==> config.mk <==
export PLATFORM = ihp-sg13g2
export DESIGN_NAME = stack_unit
export DESIGN_NICKNAME = d
export VERILOG_FILES = /design/src/rtl/stack_cpu_pkg.sv /design/src/rtl/stack_ptr_ctrl.sv /design/src/rtl/stack_unit.sv
export SDC_FILE = /design/constraint.sdc
export NUM_CORES = 1
export LEC_CHECK = 0
export BUFFER_PORTS_ARGS = -buffer_cell sg13g2_buf_2
export CORE_AREA = 20 20 362 365
export CTS_BUF_LIST = sg13g2_buf_2 sg13g2_buf_4 sg13g2_buf_8
export DETAILED_ROUTE_END_ITERATION = 8
export DIE_AREA = 0 0 382 385
export GPL_TIMING_DRIVEN = 0
export SYNTH_ARGS = -nofsm -noshare
export SYNTH_HDL_FRONTEND = slang
export SYNTH_HIERARCHICAL = 1
export SYNTH_SLANG_ARGS = --single-unit
==> constraint.sdc <==
create_clock -name clk -period 2.3 [get_ports clk]
set_input_delay 0.46 -clock clk [delete_from_list [all_inputs] [get_ports clk]]
set_output_delay 0.46 -clock clk [all_outputs]
set_load 0.01 [all_outputs]
==> src/rtl/stack_cpu_pkg.sv <==
// Encodings shared by the stack CPU decoder/controller and the operand stack.
// Holds the stack-pointer update modes, write-source selects, fault codes and RUN/FAULT states.
package stack_cpu_pkg;

  typedef enum logic [1:0] {
    SUM_HOLD = 2'b00,
    SUM_INC  = 2'b01,
    SUM_DEC2 = 2'b10,
    SUM_DEC1 = 2'b11
  } stack_update_mode_e;

  typedef enum logic [1:0] {
    SWS_NONE = 2'b00,
    SWS_ALU  = 2'b01,
    SWS_DMEM = 2'b10,
    SWS_PC   = 2'b11
  } stack_write_src_e;

  typedef enum logic [1:0] {
    FC_NONE      = 2'b00,
    FC_UNDERFLOW = 2'b01,
    FC_OVERFLOW  = 2'b10,
    FC_ILLEGAL   = 2'b11
  } fault_code_e;

  typedef enum logic {
    ST_RUN   = 1'b0,
    ST_FAULT = 1'b1
  } stack_state_e;

  // Minimum occupancy an operation requires before the edge: the entries it
  // consumes, or the entry it overwrites in place.
  function automatic logic [1:0] stack_need(input logic [1:0] mode, input logic wr);
    case (mode)
      SUM_DEC2: return 2'd2;
      SUM_DEC1: return wr ? 2'd2 : 2'd1;
      SUM_HOLD: return wr ? 2'd1 : 2'd0;
      default:  return 2'd0;
    endcase
  endfunction

endpackage

==> src/rtl/stack_ptr_ctrl.sv <==
// Stack-pointer controller: next-pointer arithmetic, legality check and the
// RUN/FAULT state machine with its latched fault code.
module stack_ptr_ctrl
  import stack_cpu_pkg::*;
#(
  parameter int DEPTH = 16,
  parameter int SPW   = $clog2(DEPTH + 1),
  parameter int AW    = $clog2(DEPTH)
) (
  input  logic           clk,
  input  logic           reset_n,
  input  logic           en,
  input  logic [1:0]     mode,
  input  logic           wr_req,
  input  logic           fault_clr,
  output logic [SPW-1:0] sp,
  output logic [AW-1:0]  wr_idx,
  output logic           wr_commit,
  output logic           fault,
  output logic [1:0]     fault_code
);

  stack_state_e   state;
  logic [SPW-1:0] new_sp;
  logic [SPW-1:0] need;
  logic           underflow;
  logic           overflow;
  logic           legal;

  always_comb begin
    need = SPW'(stack_need(mode, wr_req));
    case (mode)
      SUM_INC:  new_sp = sp + SPW'(1);
      SUM_DEC2: new_sp = sp - SPW'(2);
      SUM_DEC1: new_sp = sp - SPW'(1);
      default:  new_sp = sp;
    endcase
  end

  // A wrapped new_sp after an underflow must not also raise overflow.
  assign underflow = (sp < need);
  assign overflow  = !underflow && (new_sp > SPW'(DEPTH));
  assign legal     = !underflow && !overflow;

  // new_sp == DEPTH maps to the last slot through the low-bit wrap of -1.
  assign wr_idx    = new_sp[AW-1:0] - AW'(1);
  assign wr_commit = en && (state == ST_RUN) && legal && wr_req;
  assign fault     = (state == ST_FAULT);

  always_ff @(posedge clk or negedge reset_n) begin
    if (!reset_n) begin
      state      <= ST_RUN;
      sp         <= '0;
      fault_code <= FC_NONE;
    end else begin
      case (state)
        ST_RUN: begin
          if (en) begin
            if (underflow) begin
              state      <= ST_FAULT;
              fault_code <= FC_UNDERFLOW;
            end else if (overflow) begin
              state      <= ST_FAULT;
              fault_code <= FC_OVERFLOW;
            end else begin
              sp <= new_sp;
            end
          end
        end
        ST_FAULT: begin
          if (fault_clr) begin
            state      <= ST_RUN;
            fault_code <= FC_NONE;
          end
        end
        default: begin
          state      <= ST_RUN;
          fault_code <= FC_NONE;
        end
      endcase
    end
  end

endmodule

==> src/rtl/stack_unit.sv <==
// Operand stack for the single-cycle stack CPU: storage array, write-source
// mux and combinational top/second read ports; pointer/fault logic lives in stack_ptr_ctrl.
module stack_unit
  import stack_cpu_pkg::*;
#(
  parameter  int WIDTH = 32,
  parameter  int DEPTH = 16,
  localparam int SPW   = $clog2(DEPTH + 1)
) (
  input  logic             clk,
  input  logic             reset_n,
  input  logic             en,
  input  logic [1:0]       StackUpdateMode,
  input  logic [1:0]       StackWriteSrc,
  input  logic [WIDTH-1:0] alu_result,
  input  logic [WIDTH-1:0] dmem_rdata,
  input  logic [WIDTH-1:0] pc_temp,
  input  logic             fault_clr,
  output logic [WIDTH-1:0] top,
  output logic [WIDTH-1:0] second,
  output logic [SPW-1:0]   sp,
  output logic             empty,
  output logic             full,
  output logic             fault,
  output logic [1:0]       fault_code
);

  localparam int AW = $clog2(DEPTH);

  logic [WIDTH-1:0] mem [DEPTH];
  logic [WIDTH-1:0] wr_data;
  logic [AW-1:0]    wr_idx;
  logic [AW-1:0]    top_idx;
  logic [AW-1:0]    second_idx;
  logic             wr_req;
  logic             wr_commit;

  assign wr_req = (StackWriteSrc != SWS_NONE);

  stack_ptr_ctrl #(
    .DEPTH (DEPTH),
    .SPW   (SPW),
    .AW    (AW)
  ) u_ctrl (
    .clk        (clk),
    .reset_n    (reset_n),
    .en         (en),
    .mode       (StackUpdateMode),
    .wr_req     (wr_req),
    .fault_clr  (fault_clr),
    .sp         (sp),
    .wr_idx     (wr_idx),
    .wr_commit  (wr_commit),
    .fault      (fault),
    .fault_code (fault_code)
  );

  always_comb begin
    case (StackWriteSrc)
      SWS_ALU:  wr_data = alu_result;
      SWS_DMEM: wr_data = dmem_rdata;
      SWS_PC:   wr_data = pc_temp;
      default:  wr_data = '0;
    endcase
  end

  always_ff @(posedge clk or negedge reset_n) begin
    if (!reset_n) begin
      for (int i = 0; i < DEPTH; i++) mem[i] <= '0;
    end else if (wr_commit) begin
      mem[wr_idx] <= wr_data;
    end
  end

  // Reads come straight from the array; a write shows up after its edge.
  assign top_idx    = sp[AW-1:0] - AW'(1);
  assign second_idx = sp[AW-1:0] - AW'(2);
  assign top        = (sp >= SPW'(1)) ? mem[top_idx]    : '0;
  assign second     = (sp >= SPW'(2)) ? mem[second_idx] : '0;
  assign empty      = (sp == '0);
  assign full       = (sp == SPW'(DEPTH));

endmodule

# After elaboration in Yosys (flattened, before gate mapping)
# Cells that the tools add are included.
[word_totals]
ff_bits = 520
inputBits = 104
out_inout_bits = 74
elab_cells = 88
[op_classes]
add_sub_neg = 6
order_cmp = 8
eq_ne = 10
mux = 26
n_bitwise = 6
reduce_logical = 13
[ops]
columns = ["cell", "n"]
rows = [
  ["bitwise mux 512 bit", 1],
  ["binary-select mux 32 bit (select 4 bit)", 2],
  ["two-way mux 32 bit", 7],
  ["demux 32 bit (select 4 bit)", 1],
  ["one-hot mux 32 bit (3 select lines)", 1],
  [">= comparator 5 bit (second input constant)", 3],
  ["NOT 4 -> 5 bit", 3],
  ["one-hot mux 5 bit (3 select lines)", 1],
  ["two-way mux 2 bit", 5],
  ["equality test 2 bit (second input constant)", 4],
  ["subtractor 4 x 1 -> 4 bit (second input constant)", 2],
  ["logical AND 1 bit", 6],
  ["one-hot mux 2 bit (3 select lines)", 1],
  ["adder 5 x 1 -> 5 bit (second input constant)", 1],
  ["equality test 5 bit (second input constant)", 1],
  [">= comparator 5 x 1 -> 1 bit (second input constant)", 1],
  [">= comparator 5 x 2 -> 1 bit (second input constant)", 1],
  ["greater-than comparator 5 bit (second input constant)", 1],
  ["zero test 5 bit", 1],
  ["less-than comparator 5 x 1 -> 1 bit (second input constant)", 1],
  ["less-than comparator 5 x 2 -> 1 bit", 1],
  ["two-way mux 1 bit", 5],
  ["subtractor 5 x 1 -> 5 bit (second input constant)", 1],
  ["subtractor 5 x 2 -> 5 bit (second input constant)", 1],
  ["other kinds (12)", 17],
]

# Longest topological paths before layout
# Gate-level depths: netlist of run 1.
[depth]
ltp_word = 10
mapped_depth = 14
mapped_depth_nobuf = 10

# Hierarchy
# The synthesis of run 1 kept the hierarchy.
[by_module_without_submodules]
columns = ["module", "instances", "cells_each", "area_each_um2", "seq_area_each_um2"]
rows = [
  ["stack_unit", 1, 2519, 50970.7, 25082.3],
  ["stack_ptr_ctrl", 1, 82, 1190.2, 391.9],
]

# Worst setup path after synthesis of run 1
# Ideal clock, no wire load.
[synth_path]
path_kind = "input -> register"
from = "in StackWriteSrc[1]"
to = "reg mem[472] (netlist bit)"
setup_time_ns = 0.123
t_arrival_ns = 2.012
required_time_ns = 2.177
path_slack_ns = 0.165
stages = 14
path_buffers = 4
cell_sequence = "buf_2 buf_1 or2_1 nor2b_1 o21ai_1 and2_1 nor4_1 nor2b_1 nand2_2 nor3_1 buf_4 buf_4 nor2_1 a21oi_1"
[synth_via]
elab_chain_len = 10
word_cells_on_any_way = 16
classes_between = "order compare (1); eq/ne (3); mux (5); reduce/logical (7)"
[synth_rtl]
columns = ["item", "line", "source"]
rows = [
  ["start, declared", "stack_unit.sv:14", "input logic [1:0] StackWriteSrc,"],
  ["nonzero test 2 bit *", "stack_unit.sv:38", "assign wr_req = (StackWriteSrc != SWS_NONE);"],
  ["net wr_req", "stack_unit.sv:35", "logic wr_req;"],
  ["two-way mux 1 bit / two-way mux 2 bit (equally long branches)", "stack_cpu_pkg.sv:37, stack_cpu_pkg.sv:36", ""],
  ["one-hot mux 2 bit (3 select lines)", "stack_cpu_pkg.sv:34", "case (mode)"],
  ["less-than comparator 5 x 2 -> 1 bit", "stack_ptr_ctrl.sv:41", "assign underflow = (sp < need);"],
  ["zero test 1 bit", "stack_ptr_ctrl.sv:42, stack_ptr_ctrl.sv:43", ""],
  ["logical AND 1 bit", "stack_ptr_ctrl.sv:42", "assign overflow = !underflow && (new_sp > SPW'(DEPTH));"],
  ["zero test 1 bit", "stack_ptr_ctrl.sv:43", "assign legal = !underflow && !overflow;"],
  ["logical AND 1 bit", "stack_ptr_ctrl.sv:43", ""],
  ["logical AND 1 bit", "stack_ptr_ctrl.sv:47", "assign wr_commit = en && (state == ST_RUN) && legal && wr_req;"],
  ["logical AND 1 bit *", "stack_ptr_ctrl.sv:47", ""],
  ["net wr_commit", "stack_unit.sv:36", "logic wr_commit;"],
  ["end signal, assigned by index", "stack_unit.sv:71", "mem[wr_idx] <= wr_data;"],
  ["end, declared", "stack_unit.sv:30", "logic [WIDTH-1:0] mem [DEPTH];"],
]
# Mark *: on every way through the listed nets, which the timed path passes. The rest lies on a longest branch.
# A chain may end at the register's enable or synchronous reset.

# Worst setup path after layout of run 1
[layout_path]
from = "reg u_ctrl.sp[1]"
to = "out second[31]"
[layout_via]
elab_chain_len = 6
word_cells_on_any_way = 7
classes_between = "add/sub (1); order compare (1); mux (4); bitwise (1)"
[layout_rtl]
columns = ["item", "line", "source"]
rows = [
  ["start, declared", "stack_ptr_ctrl.sv:16", "output logic [SPW-1:0] sp,"],
  ["start signal, assigned", "stack_ptr_ctrl.sv:66", "sp <= new_sp;"],
  ["subtractor 4 x 2 -> 4 bit", "stack_unit.sv:77", "assign second_idx = sp[AW-1:0] - AW'(2);"],
  ["NOT 4 -> 5 bit (implied by the code)", "stack_unit.sv:79", "assign second = (sp >= SPW'(2)) ? mem[second_idx] : '0;"],
  ["binary-select mux 32 bit (select 4 bit)", "stack_unit.sv:79", ""],
  ["two-way mux 32 bit (implied by the code) (2 in series)", "stack_unit.sv:79", ""],
  ["two-way mux 32 bit *", "stack_unit.sv:79", ""],
  ["end, declared", "stack_unit.sv:20", "output logic [WIDTH-1:0] second,"],
]
# Every way passes the cells marked *; elsewhere a longest branch is shown, timed or not. The select of a mux whose other input is x is not followed.

==> flow_metrics.env, run 1 <==
export IMPL_ant_nets=0
export IMPL_status="finished with violations"
export IMPL_drt_iter0_drc=2564
export IMPL_start_kind="flip-flop"
export IMPL_power_frac_seq=0.387
export IMPL_wl_metal4_mm=21.6
export IMPL_p_sw_mw=16.6
export IMPL_timing_final_ws_setup_ns=-0.199
export IMPL_maxSlewHeadroom=0.847
export IMPL_cellInternalPower_mw=35.1
export IMPL_setup_violations=47
export IMPL_grt_pass1_vias=25088
export IMPL_leakage_nw=3810
export IMPL_grt_max_degree=17
export IMPL_antenna_found_initial=0
export IMPL_drc_errors=0
export IMPL_nWellTaps=0
export IMPL_yosysMostFrequentCell="a21oi_1"
export IMPL_synth_area_leader_cell="dfrbpq_1"
export IMPL_die_x_um=382
export IMPL_num_vias=26176
export IMPL_powerDensity_nw_per_um2=785
export IMPL_syn_to_final_growth_pct=26.4
export IMPL_cts_tree="done"
export IMPL_rsz0062_at_grt="true"
export IMPL_fmax_mhz=400
export IMPL_grt_ovfl_total=0
export IMPL_fillers=5706
export IMPL_yosysSeqAreaShare=0.488
export IMPL_synth_ff_type="dfrbpq_1"
export IMPL_timing_final_hold_violations=0
export IMPL_syn_nets=2705
export IMPL_ys_warn_count=4
export IMPL_hp_class="in -> reg"
export IMPL_ioPinCount=178
export IMPL_seqCellArea_um2=25500
export IMPL_placementRows=90
export IMPL_end_kind="output port"
export IMPL_detail_route_wl_per_cell_um=54.2
export IMPL_drive_gt1_frac=0.260
export IMPL_synthCells=2601
export IMPL_cts_max_path_buffers=3
export IMPL_path_class="reg -> out"
export IMPL_wl_metal3_mm=76.2
export IMPL_syn_area_per_cell_um2=20.1
export IMPL_die_area_um2=147000
export IMPL_numCtsBuffers=82
export IMPL_firstDrtPassIters=5
export IMPL_multiInputGateArea_um2=23300
export IMPL_synth_cells_most_frequent="533 x a21oi_1, 530 x nor2_1, 520 x dfrbpq_1, 272 x mux2_1, 192 x mux4_1"
export IMPL_pwr_share_clk=0.108
export IMPL_worstPathMaxFanout=8
export IMPL_nNetsFinal=3386
export IMPL_viasPerCell=7.94
export IMPL_globalRouteTotalUtil=0.150
export IMPL_final_period_utilization=1.09
export IMPL_cp_arrival_ns=2.04
export IMPL_worst_skew_pair_late_latency_ns=0.39
export IMPL_stdcell_count=3295
export IMPL_synth_area_leaders="dfrbpq_1 49%, mux4_1 14%, mux2_1 9.5%"
export IMPL_dp_cells=3103
export IMPL_ys_seq_elements=520
export IMPL_clk_pin_slew_ns=0.03
export IMPL_tightestPinTransition_ns=0.383
export IMPL_dp_hpwl_mm=138
export IMPL_fin_skew_ns=0.0113
export IMPL_port_buffers=174
export IMPL_finalCriticalPeriod_ns=2.50
export IMPL_required_ns=1.84
export IMPL_wl_metal2_mm=78.2
export IMPL_core_um2=116000
export IMPL_synth_top_area_frac=0.488
export IMPL_final_cell_area_um2=65900
export IMPL_place_congestion=0.529
export IMPL_grt_first_pass_wirelength_mm=237
export IMPL_comb_power_share=0.504
export IMPL_drv_fanout=1
export IMPL_ir_worst_vdd_mv=13.4
export IMPL_start_util=0.449
export IMPL_clock_root_buffer="buf_8"
export IMPL_cts_sinks=520
export IMPL_dpl_cell_area_um2=56100
export IMPL_switching_share=0.322
export IMPL_syn_area_um2=52200
export IMPL_antennaDiodeCount=0
export IMPL_cts_htree_levels=4
export IMPL_violations="fanout limit, setup timing"
export IMPL_cap_violations=0
export IMPL_slew_violations=0
export IMPL_drt_wl_total_mm=179
export IMPL_synth_distinct_cells=34
export IMPL_die_h_um=385
-- final timing paths --
check	startpoint	end	slack (ns)	depth (start not counted)
setup / recovery	u_ctrl/sp[1]$_DFFE_PN0P_	second[31]	-0.20	10
hold / removal	fault_clr	u_ctrl/fault$_DFF_PN0_	0.29	3
setup reg to reg	u_ctrl/sp[1]$_DFFE_PN0P_	mem[236]$_DFFE_PN0P_	-0.02	19
hold reg to reg	mem[149]$_DFFE_PN0P_	mem[149]$_DFFE_PN0P_	0.31	2
max in group asynchronous	reset_n	mem[424]$_DFFE_PN0P_	0.55	6
min in group asynchronous	reset_n	mem[454]$_DFFE_PN0P_	0.85	3
-- worst max-delay path, cell delays in order (launching register included) --
cell	delay (ns)
dfrbpq_2	0.20
buf_8	0.09
buf_8	0.08
buf_4	0.12
buf_2	0.17
buf_8	0.16
mux2_1	0.20
mux4_1	0.21
a22oi_1	0.24
inv_1	0.08
buf_2	0.10
-- through the flow --
step	util	worst slack [ns]	total power [mW]	setup TNS [ns]	hold WS (ns)
4_1_cts	0.538	-0.127	49.1	-2.53	0.246
6_report	0.567	-0.199	51.8	-2.89	0.289
5_1_grt	0.567	-0.289	53.1	-22.57	0.241
2_1_floorplan	-	0.165	32.7	0	0.281
3_3_place_gp	0.462	-4.75	39.5	-2492.37	0.290
3_5_place_dp	0.483	-1.17	40.8	-484.32	0.294
-- repair_timing --
item / CTS / global route
setup buffers: 49 / 53
resized for setup: 626 / 339
pin swaps: 54 / 47
setup endpoints to repair: 576 / 508
hold buffers: 0 / 0
-- sequential cells by signal, indices dropped and copies added, names as in the netlist --
name and cells:
u_ctrl/fault_code 2, mem 512, u_ctrl/sp 5, u_ctrl/fault 1
-- per-layer routing --
metal / track usage / part of all wire / up-vias
Metal1: - / - / 11313
Metal4: 0.0377 / 0.12 / 186
Metal2: 0.336 / 0.44 / 12735
Metal3: 0.236 / 0.43 / 1942
Metal5: 0.00390 / 0.015 / -
-- kinds of logic after synthesis --
kind of cell	Yosys count	synth area share
buf+inv	344	0.0686
mux	464	0.235
simple gates	619	0.0901
flops	520	0.488
xor+xnor	13	0.00362
compound gates	641	0.115
-- cells in the final DEF, fill, tap and decap left out, drive strengths merged --
| cell | count |
|---|---|
| xnor2 | 8 |
| or2 | 3 |
| or4 | 3 |
| nor3 | 8 |
| nor4 | 4 |
| o21ai | 23 |
| mux2 | 272 |
| xor2 | 5 |
| dfrbpq | 520 |
| a21o | 2 |
| buf | 985 |
| and4 | 1 |
| inv | 53 |
| a22oi | 82 |
| and2 | 6 |
| nand3b | 6 |
| a21oi | 533 |
| a221oi | 1 |
| nor2b | 23 |
| nand4 | 1 |
| nand3 | 4 |
| nor2 | 531 |
| nand2b | 9 |
| mux4 | 192 |
| nand2 | 20 |
-- power groups by stage --
| stage | registers, mW | clock network [mW] | logic (mW) |
|---|---|---|---|
| floorplan | 19.3 | 0 | 13.3 |
| global placement | 20.1 | 0 | 19.4 |
| detailed placement | 20.0 | 0 | 20.8 |
| CTS | 19.9 | 5.49 | 23.8 |
| global route | 20.3 | 5.84 | 27.0 |
| finish | 20.1 | 5.60 | 26.1 |
-- area by class of cell --
type	count	area share
Buffer	288	0.0774
Timing Repair Buffer	600	0.143
Multi-Input combinational cell	1737	0.354
Sequential cell	520	0.386
Clock buffer	97	0.0347
Inverter	53	0.00438
(Power assumes the default switching activity.)
==> inputs of run 2 (changes only) <==
SKIP_CTS_REPAIR_TIMING = 1   (was unset)
==> run 2 against run 1 <==
Net effect:
- the flow still finishes with violations (fanout limit, setup timing)
- die area unchanged
- via count fell by 1.0%
- final cell count is essentially flat
- count of clock-buffer cells in the layout did not move
- worst hold slack better by 0.0068 ns
- clock power about the same
- wire length decreased by 1.2%
- sequential power barely moved
- first-iteration DRC count down 1.6%
- combinational power is 6% lower
- non-clock buffer count down 2
==> flow_metrics.env, run 2 (synthesized netlist as in run 1, its figures left out) <==
export IMPL_port_buffers=174
export IMPL_worstHoldStart="fault_clr"
export IMPL_end_kind="output port"
export IMPL_die_area_um2=147000
export IMPL_p_sw_mw=16.2
export IMPL_whs_path_depth=3
export IMPL_startpoint="u_ctrl/sp[1]$_DFFE_PN0P_"
export IMPL_ant_nets=0
export IMPL_finalCriticalPeriod_ns=2.46
export IMPL_dpl_cell_area_um2=56100
export IMPL_largest_registers="mem: 512 flops, u_ctrl/sp: 5 flops, u_ctrl/fault_code: 2 flops"
export IMPL_grt_pass1_vias=24847
export IMPL_cts_sinks=520
export IMPL_cap_violations=0
export IMPL_slew_violations=0
export IMPL_path_common_cell="buf_16"
export IMPL_antenna_found_initial=0
export IMPL_cp_arrival_ns=2.00
export IMPL_largest_reg_flops=512
export IMPL_r2r_setup_slack_ns=-0.09
export IMPL_max_stage_delay_ns=0.24
export IMPL_final_cell_area_um2=65300
export IMPL_power_frac_seq=0.398
export IMPL_fin_util=0.562
export IMPL_layout_common_cells="518 x nor2_1, 517 x a21oi_1, 516 x dfrbpq_1"
export IMPL_dp_hpwl_mm=138
export IMPL_status="finished with violations"
export IMPL_post_place_ws_ns=-1.17
export IMPL_maxSlewHeadroom=0.843
export IMPL_switching_share=0.323
export IMPL_path_class="reg -> out"
export IMPL_syn_to_final_growth_pct=25.2
export IMPL_drc_errors=0
export IMPL_worstPathMaxFanout=8
export IMPL_nNetsFinal=3384
export IMPL_start_util=0.449
export IMPL_timing_final_ws_setup_ns=-0.156
export IMPL_comb_power_share=0.490
export IMPL_clk_pin_slew_ns=0.03
export IMPL_tns_ns=-6.28
export IMPL_required_ns=1.84
export IMPL_placementRows=90
export IMPL_place_congestion=0.529
export IMPL_slowest_stage="a22oi_1"
export IMPL_num_vias=25906
export IMPL_fmax_mhz=407
export IMPL_dp_cells=3103
export IMPL_clock_root_buffer="buf_8"
export IMPL_firstDrtPassIters=5
export IMPL_setup_violations=141
export IMPL_ioPinCount=178
export IMPL_drt_wl_total_mm=176
export IMPL_cts_htree_levels=4
export IMPL_timing_rr_start="u_ctrl/sp[1]$_DFFE_PN0P_"
export IMPL_powerDensity_nw_per_um2=769
export IMPL_pwr_share_clk=0.112
export IMPL_fin_skew_ns=0.0279
export IMPL_die_x_um=382
export IMPL_ir_worst_vdd_mv=11.8
export IMPL_final_period_utilization=1.07
export IMPL_detail_route_wl_per_cell_um=53.6
export IMPL_rsz0062_at_grt="true"
export IMPL_worst_skew_pair_late_latency_ns=0.40
export IMPL_timing_final_hold_violations=0
export IMPL_numCtsBuffers=82
export IMPL_core_um2=116000
export IMPL_drt_iter0_drc=2523
export IMPL_critical_path_n_buffers_inverters=7
export IMPL_cellInternalPower_mw=34.0
export IMPL_nWellTaps=0
export IMPL_fillers=5782
export IMPL_grt_first_pass_wirelength_mm=233
export IMPL_die_h_um=385
export IMPL_largest_register="mem"
export IMPL_cts_tree="done"
export IMPL_cts_max_path_buffers=3
export IMPL_drv_fanout=1
export IMPL_whs_endpoint="u_ctrl/fault$_DFF_PN0_"
export IMPL_rr_worst_depth=20
export IMPL_drive_gt1_frac=0.253
export IMPL_grt_ovfl_total=0
export IMPL_hp_class="in -> reg"
export IMPL_grt_max_degree=17
export IMPL_violations="fanout limit, setup timing"
export IMPL_tightestPinTransition_ns=0.393
export IMPL_leakage_nw=3820
export IMPL_antennaDiodeCount=0
export IMPL_globalRouteTotalUtil=0.148
export IMPL_worstPathCellList="buf_8 > nor2_2 > xnor2_1 > buf_8 > buf_16 > buf_16 > buf_16 > mux4_1 > a22oi_1 > inv_1 > buf_2"
export IMPL_stdcell_count=3293
export IMPL_worst_path_dominant_cell_family="buffers and inverters"
export IMPL_worst_r2r_endpoint="mem[499]$_DFFE_PN0P_"
export IMPL_viasPerCell=7.87
export IMPL_start_kind="flip-flop"
export IMPL_layout_commonest_cell="nor2_1"
export IMPL_cp_depth=11
## run 2: changes by cell type in the layout (fill, tap and decap cells not counted), sizes merged
cell,delta
buf,-2
## run 2: worst max-delay path by stage
stage / slack (ns) / end
finish: -0.16 / second[9]
global route: -0.27 / second[9]
CTS: -1.43 / top[12]
detailed placement: -1.17 / mem[445]$_DFFE_PN0P_
global placement: -4.75 / mem[7]$_DFFE_PN0P_
floorplan: 0.17 / mem[472]$_DFFE_PN0P_
## run 2: worst min-delay path: cells and delay by family
kind	cells	cell delay (ns)
AO/OA/AOI/OAI	1	0.05
buffers and inverters	1	0.06
AND/OR/NAND/NOR	1	0.07
## run 2: layout make-up
class                      count  area, µm²  share of cell area
buffer                       290       4950              0.0758
clock buffer                  97       2290              0.0350
inverter                      53        288             0.00442
multi-input combinational   1737      23300               0.357
sequential                   520      25500               0.390
timing repair buffer         596       8990               0.138
## run 2: power by group through the flow
stage	Sequential (mW)	Clock, mW	Combinational [mW]
2_1_floorplan	19.3	0	13.3
3_3_place_gp	20.1	0	19.4
3_5_place_dp	20.0	0	20.8
4_1_cts	19.9	5.49	20.9
5_1_grt	20.2	5.83	25.6
6_report	20.0	5.61	24.6
## run 2: through the flow
stage	hold slack [ns]	power (mW)
finish	0.295	50.3
global route	0.258	51.6
CTS	0.246	46.3
detailed placement	0.294	40.8
global placement	0.290	39.5
floorplan	0.281	32.7
## run 2: metal layers
layer | wire length [µm] | vias up | track usage | share of wire
Metal1 | - | 11288 | - | -
Metal2 | 77700 | 12579 | 0.328 | 0.44
Metal3 | 75700 | 1831 | 0.233 | 0.43
Metal4 | 20000 | 208 | 0.0356 | 0.11
Metal5 | 3040 | - | 0.00614 | 0.017
==> inputs of run 3 (changes only) <==
clock period = 2.9 ns   (was 2.3 ns; I/O delays follow)
==> run 3 against run 2 <==
Net effect:
- the run ends with fanout limit unresolved
- final cell count fell by 2.7%
- utilization decreased by 5.4 points
- total power fell by 26%
- via count shrank 2.3%
- clock power down 21%
- sequential share of layout area rose by 4.2 points
- clock skew decreased by 0.013 ns
- critical path type unchanged
- critical endpoint unchanged
==> flow_metrics.env, run 3 (synthesized netlist as in run 1, its figures left out) <==
export IMPL_worst_r2r_endpoint="mem[201]$_DFFE_PN0P_"
export IMPL_clk_pin_slew_ns=0.03
export IMPL_grt_busiest_layer="Metal2"
export IMPL_numCtsBuffers=82
export IMPL_antenna_found_initial=0
export IMPL_nNetsFinal=3293
export IMPL_tns_ns=0
export IMPL_timing_rr_start="u_ctrl/sp[1]$_DFFE_PN0P_"
export IMPL_final_period_utilization=0.977
export IMPL_rsz0062_at_grt="true"
export IMPL_setup_violations=0
export IMPL_start_util=0.449
export IMPL_cts_sinks=520
export IMPL_clock_root_buffer="buf_8"
export IMPL_stdcell_count=3203
export IMPL_cellInternalPower_mw=25.1
export IMPL_start_kind="flip-flop"
export IMPL_fin_util=0.508
export IMPL_die_x_um=382
export IMPL_detail_route_wl_per_cell_um=53.4
export IMPL_placementRows=90
export IMPL_pwr_share_clk=0.118
export IMPL_largest_register="mem"
export IMPL_fin_skew_ns=0.0147
export IMPL_grt_ovfl_total=0
export IMPL_violations="fanout limit"
export IMPL_globalRouteTotalUtil=0.148
export IMPL_timing_final_hold_violations=0
export IMPL_layout_commonest_cell="a21oi_1"
export IMPL_grt_max_degree=17
export IMPL_drc_errors=0
export IMPL_largest_registers="mem: 512 flops, u_ctrl/sp: 5 flops, u_ctrl/fault_code: 2 flops"
export IMPL_use_metal2=0.328
export IMPL_metal4_usage=0.0356
export IMPL_timing_final_ws_setup_ns=0.0669
export IMPL_status="finished with violations"
export IMPL_powerDensity_nw_per_um2=634
export IMPL_path_class="reg -> out"
export IMPL_cts_htree_levels=4
export IMPL_ir_worst_vdd_mv=13.3
export IMPL_whs_endpoint="mem[345]$_DFFE_PN0P_"
export IMPL_worst_skew_pair_late_latency_ns=0.39
export IMPL_end_kind="output port"
export IMPL_drive_gt1_frac=0.215
export IMPL_ant_nets=0
export IMPL_finalCriticalPeriod_ns=2.83
export IMPL_viasPerCell=7.90
export IMPL_leakage_nw=3980
export IMPL_cap_violations=0
export IMPL_power_frac_seq=0.424
export IMPL_syn_to_final_growth_pct=13.2
export IMPL_largest_reg_flops=512
export IMPL_port_buffers=174
export IMPL_grt_first_pass_wirelength_mm=233
export IMPL_dp_cells=3103
export IMPL_cts_max_path_buffers=3
export IMPL_p_sw_mw=12.3
export IMPL_tightestPinTransition_ns=0.473
export IMPL_num_vias=25300
export IMPL_cp_arrival_ns=2.25
export IMPL_wl_metal3_mm=74.8
export IMPL_post_place_ws_ns=-0.686
export IMPL_whs_path_depth=2
export IMPL_wl_metal4_mm=19.7
export IMPL_drv_fanout=1
export IMPL_grt_pass1_vias=24847
export IMPL_worstHoldStart="mem[345]$_DFFE_PN0P_"
export IMPL_r2r_setup_slack_ns=0.11
export IMPL_ioPinCount=178
export IMPL_startpoint="u_ctrl/sp[0]$_DFFE_PN0P_"
export IMPL_switching_share=0.329
export IMPL_die_h_um=385
export IMPL_comb_power_share=0.458
export IMPL_slew_violations=0
export IMPL_die_area_um2=147000
export IMPL_drt_iter0_drc=2223
export IMPL_worstPathMaxFanout=8
export IMPL_fmax_mhz=353
export IMPL_firstDrtPassIters=5
export IMPL_drt_wl_total_mm=171
export IMPL_core_um2=116000
export IMPL_maxSlewHeadroom=0.811
export IMPL_gr_usage_metal3=0.233
export IMPL_wl_metal2_mm=73.7
export IMPL_nWellTaps=0
export IMPL_place_congestion=0.529
export IMPL_required_ns=2.32
export IMPL_dp_hpwl_mm=138
export IMPL_cts_tree="done"
export IMPL_layout_common_cells="533 x a21oi_1, 529 x nor2_1, 518 x dfrbpq_1"
export IMPL_hp_class="reg -> reg"
export IMPL_rr_worst_depth=17
-- run 3: cell count changes in the layout (fill, tap and decap cells not counted), moves of 5 or more --
cell,change
nand2_2,-5
buf_4,-14
buf_2,+145
buf_1,+9
a21oi_1,+16
nand2_1,+5
buf_8,-147
nor2_2,-11
a21oi_2,-16
nor2_1,+11
buf_16,-84
-- run 3: critical path, cell delays in order (launching register included) --
cell      delay, ns
dfrbpq_1       0.21
buf_8          0.12
buf_8          0.10
buf_2          0.13
buf_2          0.25
buf_2          0.24
buf_4          0.22
mux4_1         0.16
a22oi_1        0.25
inv_1          0.08
buf_2          0.10
-- run 3: through the flow --
| step | cell area [µm²] | hold WS, ns | power [mW] |
|---|---|---|---|
| after floorplan | 52200 | 0.281 | 25.9 |
| after global routing | 59000 | 0.316 | 38.6 |
| after detailed placement | 56100 | 0.294 | 32.4 |
| after CTS | 58400 | 0.306 | 36.7 |
| final | 59000 | 0.304 | 37.4 |
| after global placement | 53700 | 0.290 | 31.4 |
-- run 3: worst max-delay path by stage --
stage                                 endpoint  depth (start not counted)  slack, ns
after floorplan           mem[472]$_DFFE_PN0P_                         14       0.65
after global placement      mem[7]$_DFFE_PN0P_                          1      -4.27
after detailed placement  mem[445]$_DFFE_PN0P_                         17      -0.69
after CTS                              top[12]                         13      -0.95
after global routing                second[19]                         10      -0.01
final                                second[9]                         10       0.07
-- run 3: power groups by stage --
stage / Sequential [mW] / Combinational, mW / Clock [mW]
after global routing: 16.0 / 17.9 / 4.62
after CTS: 15.8 / 16.6 / 4.35
after floorplan: 15.3 / 10.6 / 0
after global placement: 15.9 / 15.4 / 0
final: 15.9 / 17.1 / 4.43
after detailed placement: 15.9 / 16.5 / 0
-- run 3: layout make-up --
class / instances / area, µm²
fill: 6377 / 57200
sequential: 520 / 25500
multi-input combinational: 1737 / 23100
timing repair buffer: 504 / 4550
buffer: 291 / 3300
clock buffer: 97 / 2290
inverter: 53 / 288
antenna: 1 / 5.44
-- run 3: metal layers --
layer / up-vias / share of wire
Metal4: 179 / 0.12
Metal2: 12331 / 0.43
Metal3: 1708 / 0.44
Metal5: - / 0.017
Metal1: 11082 / -
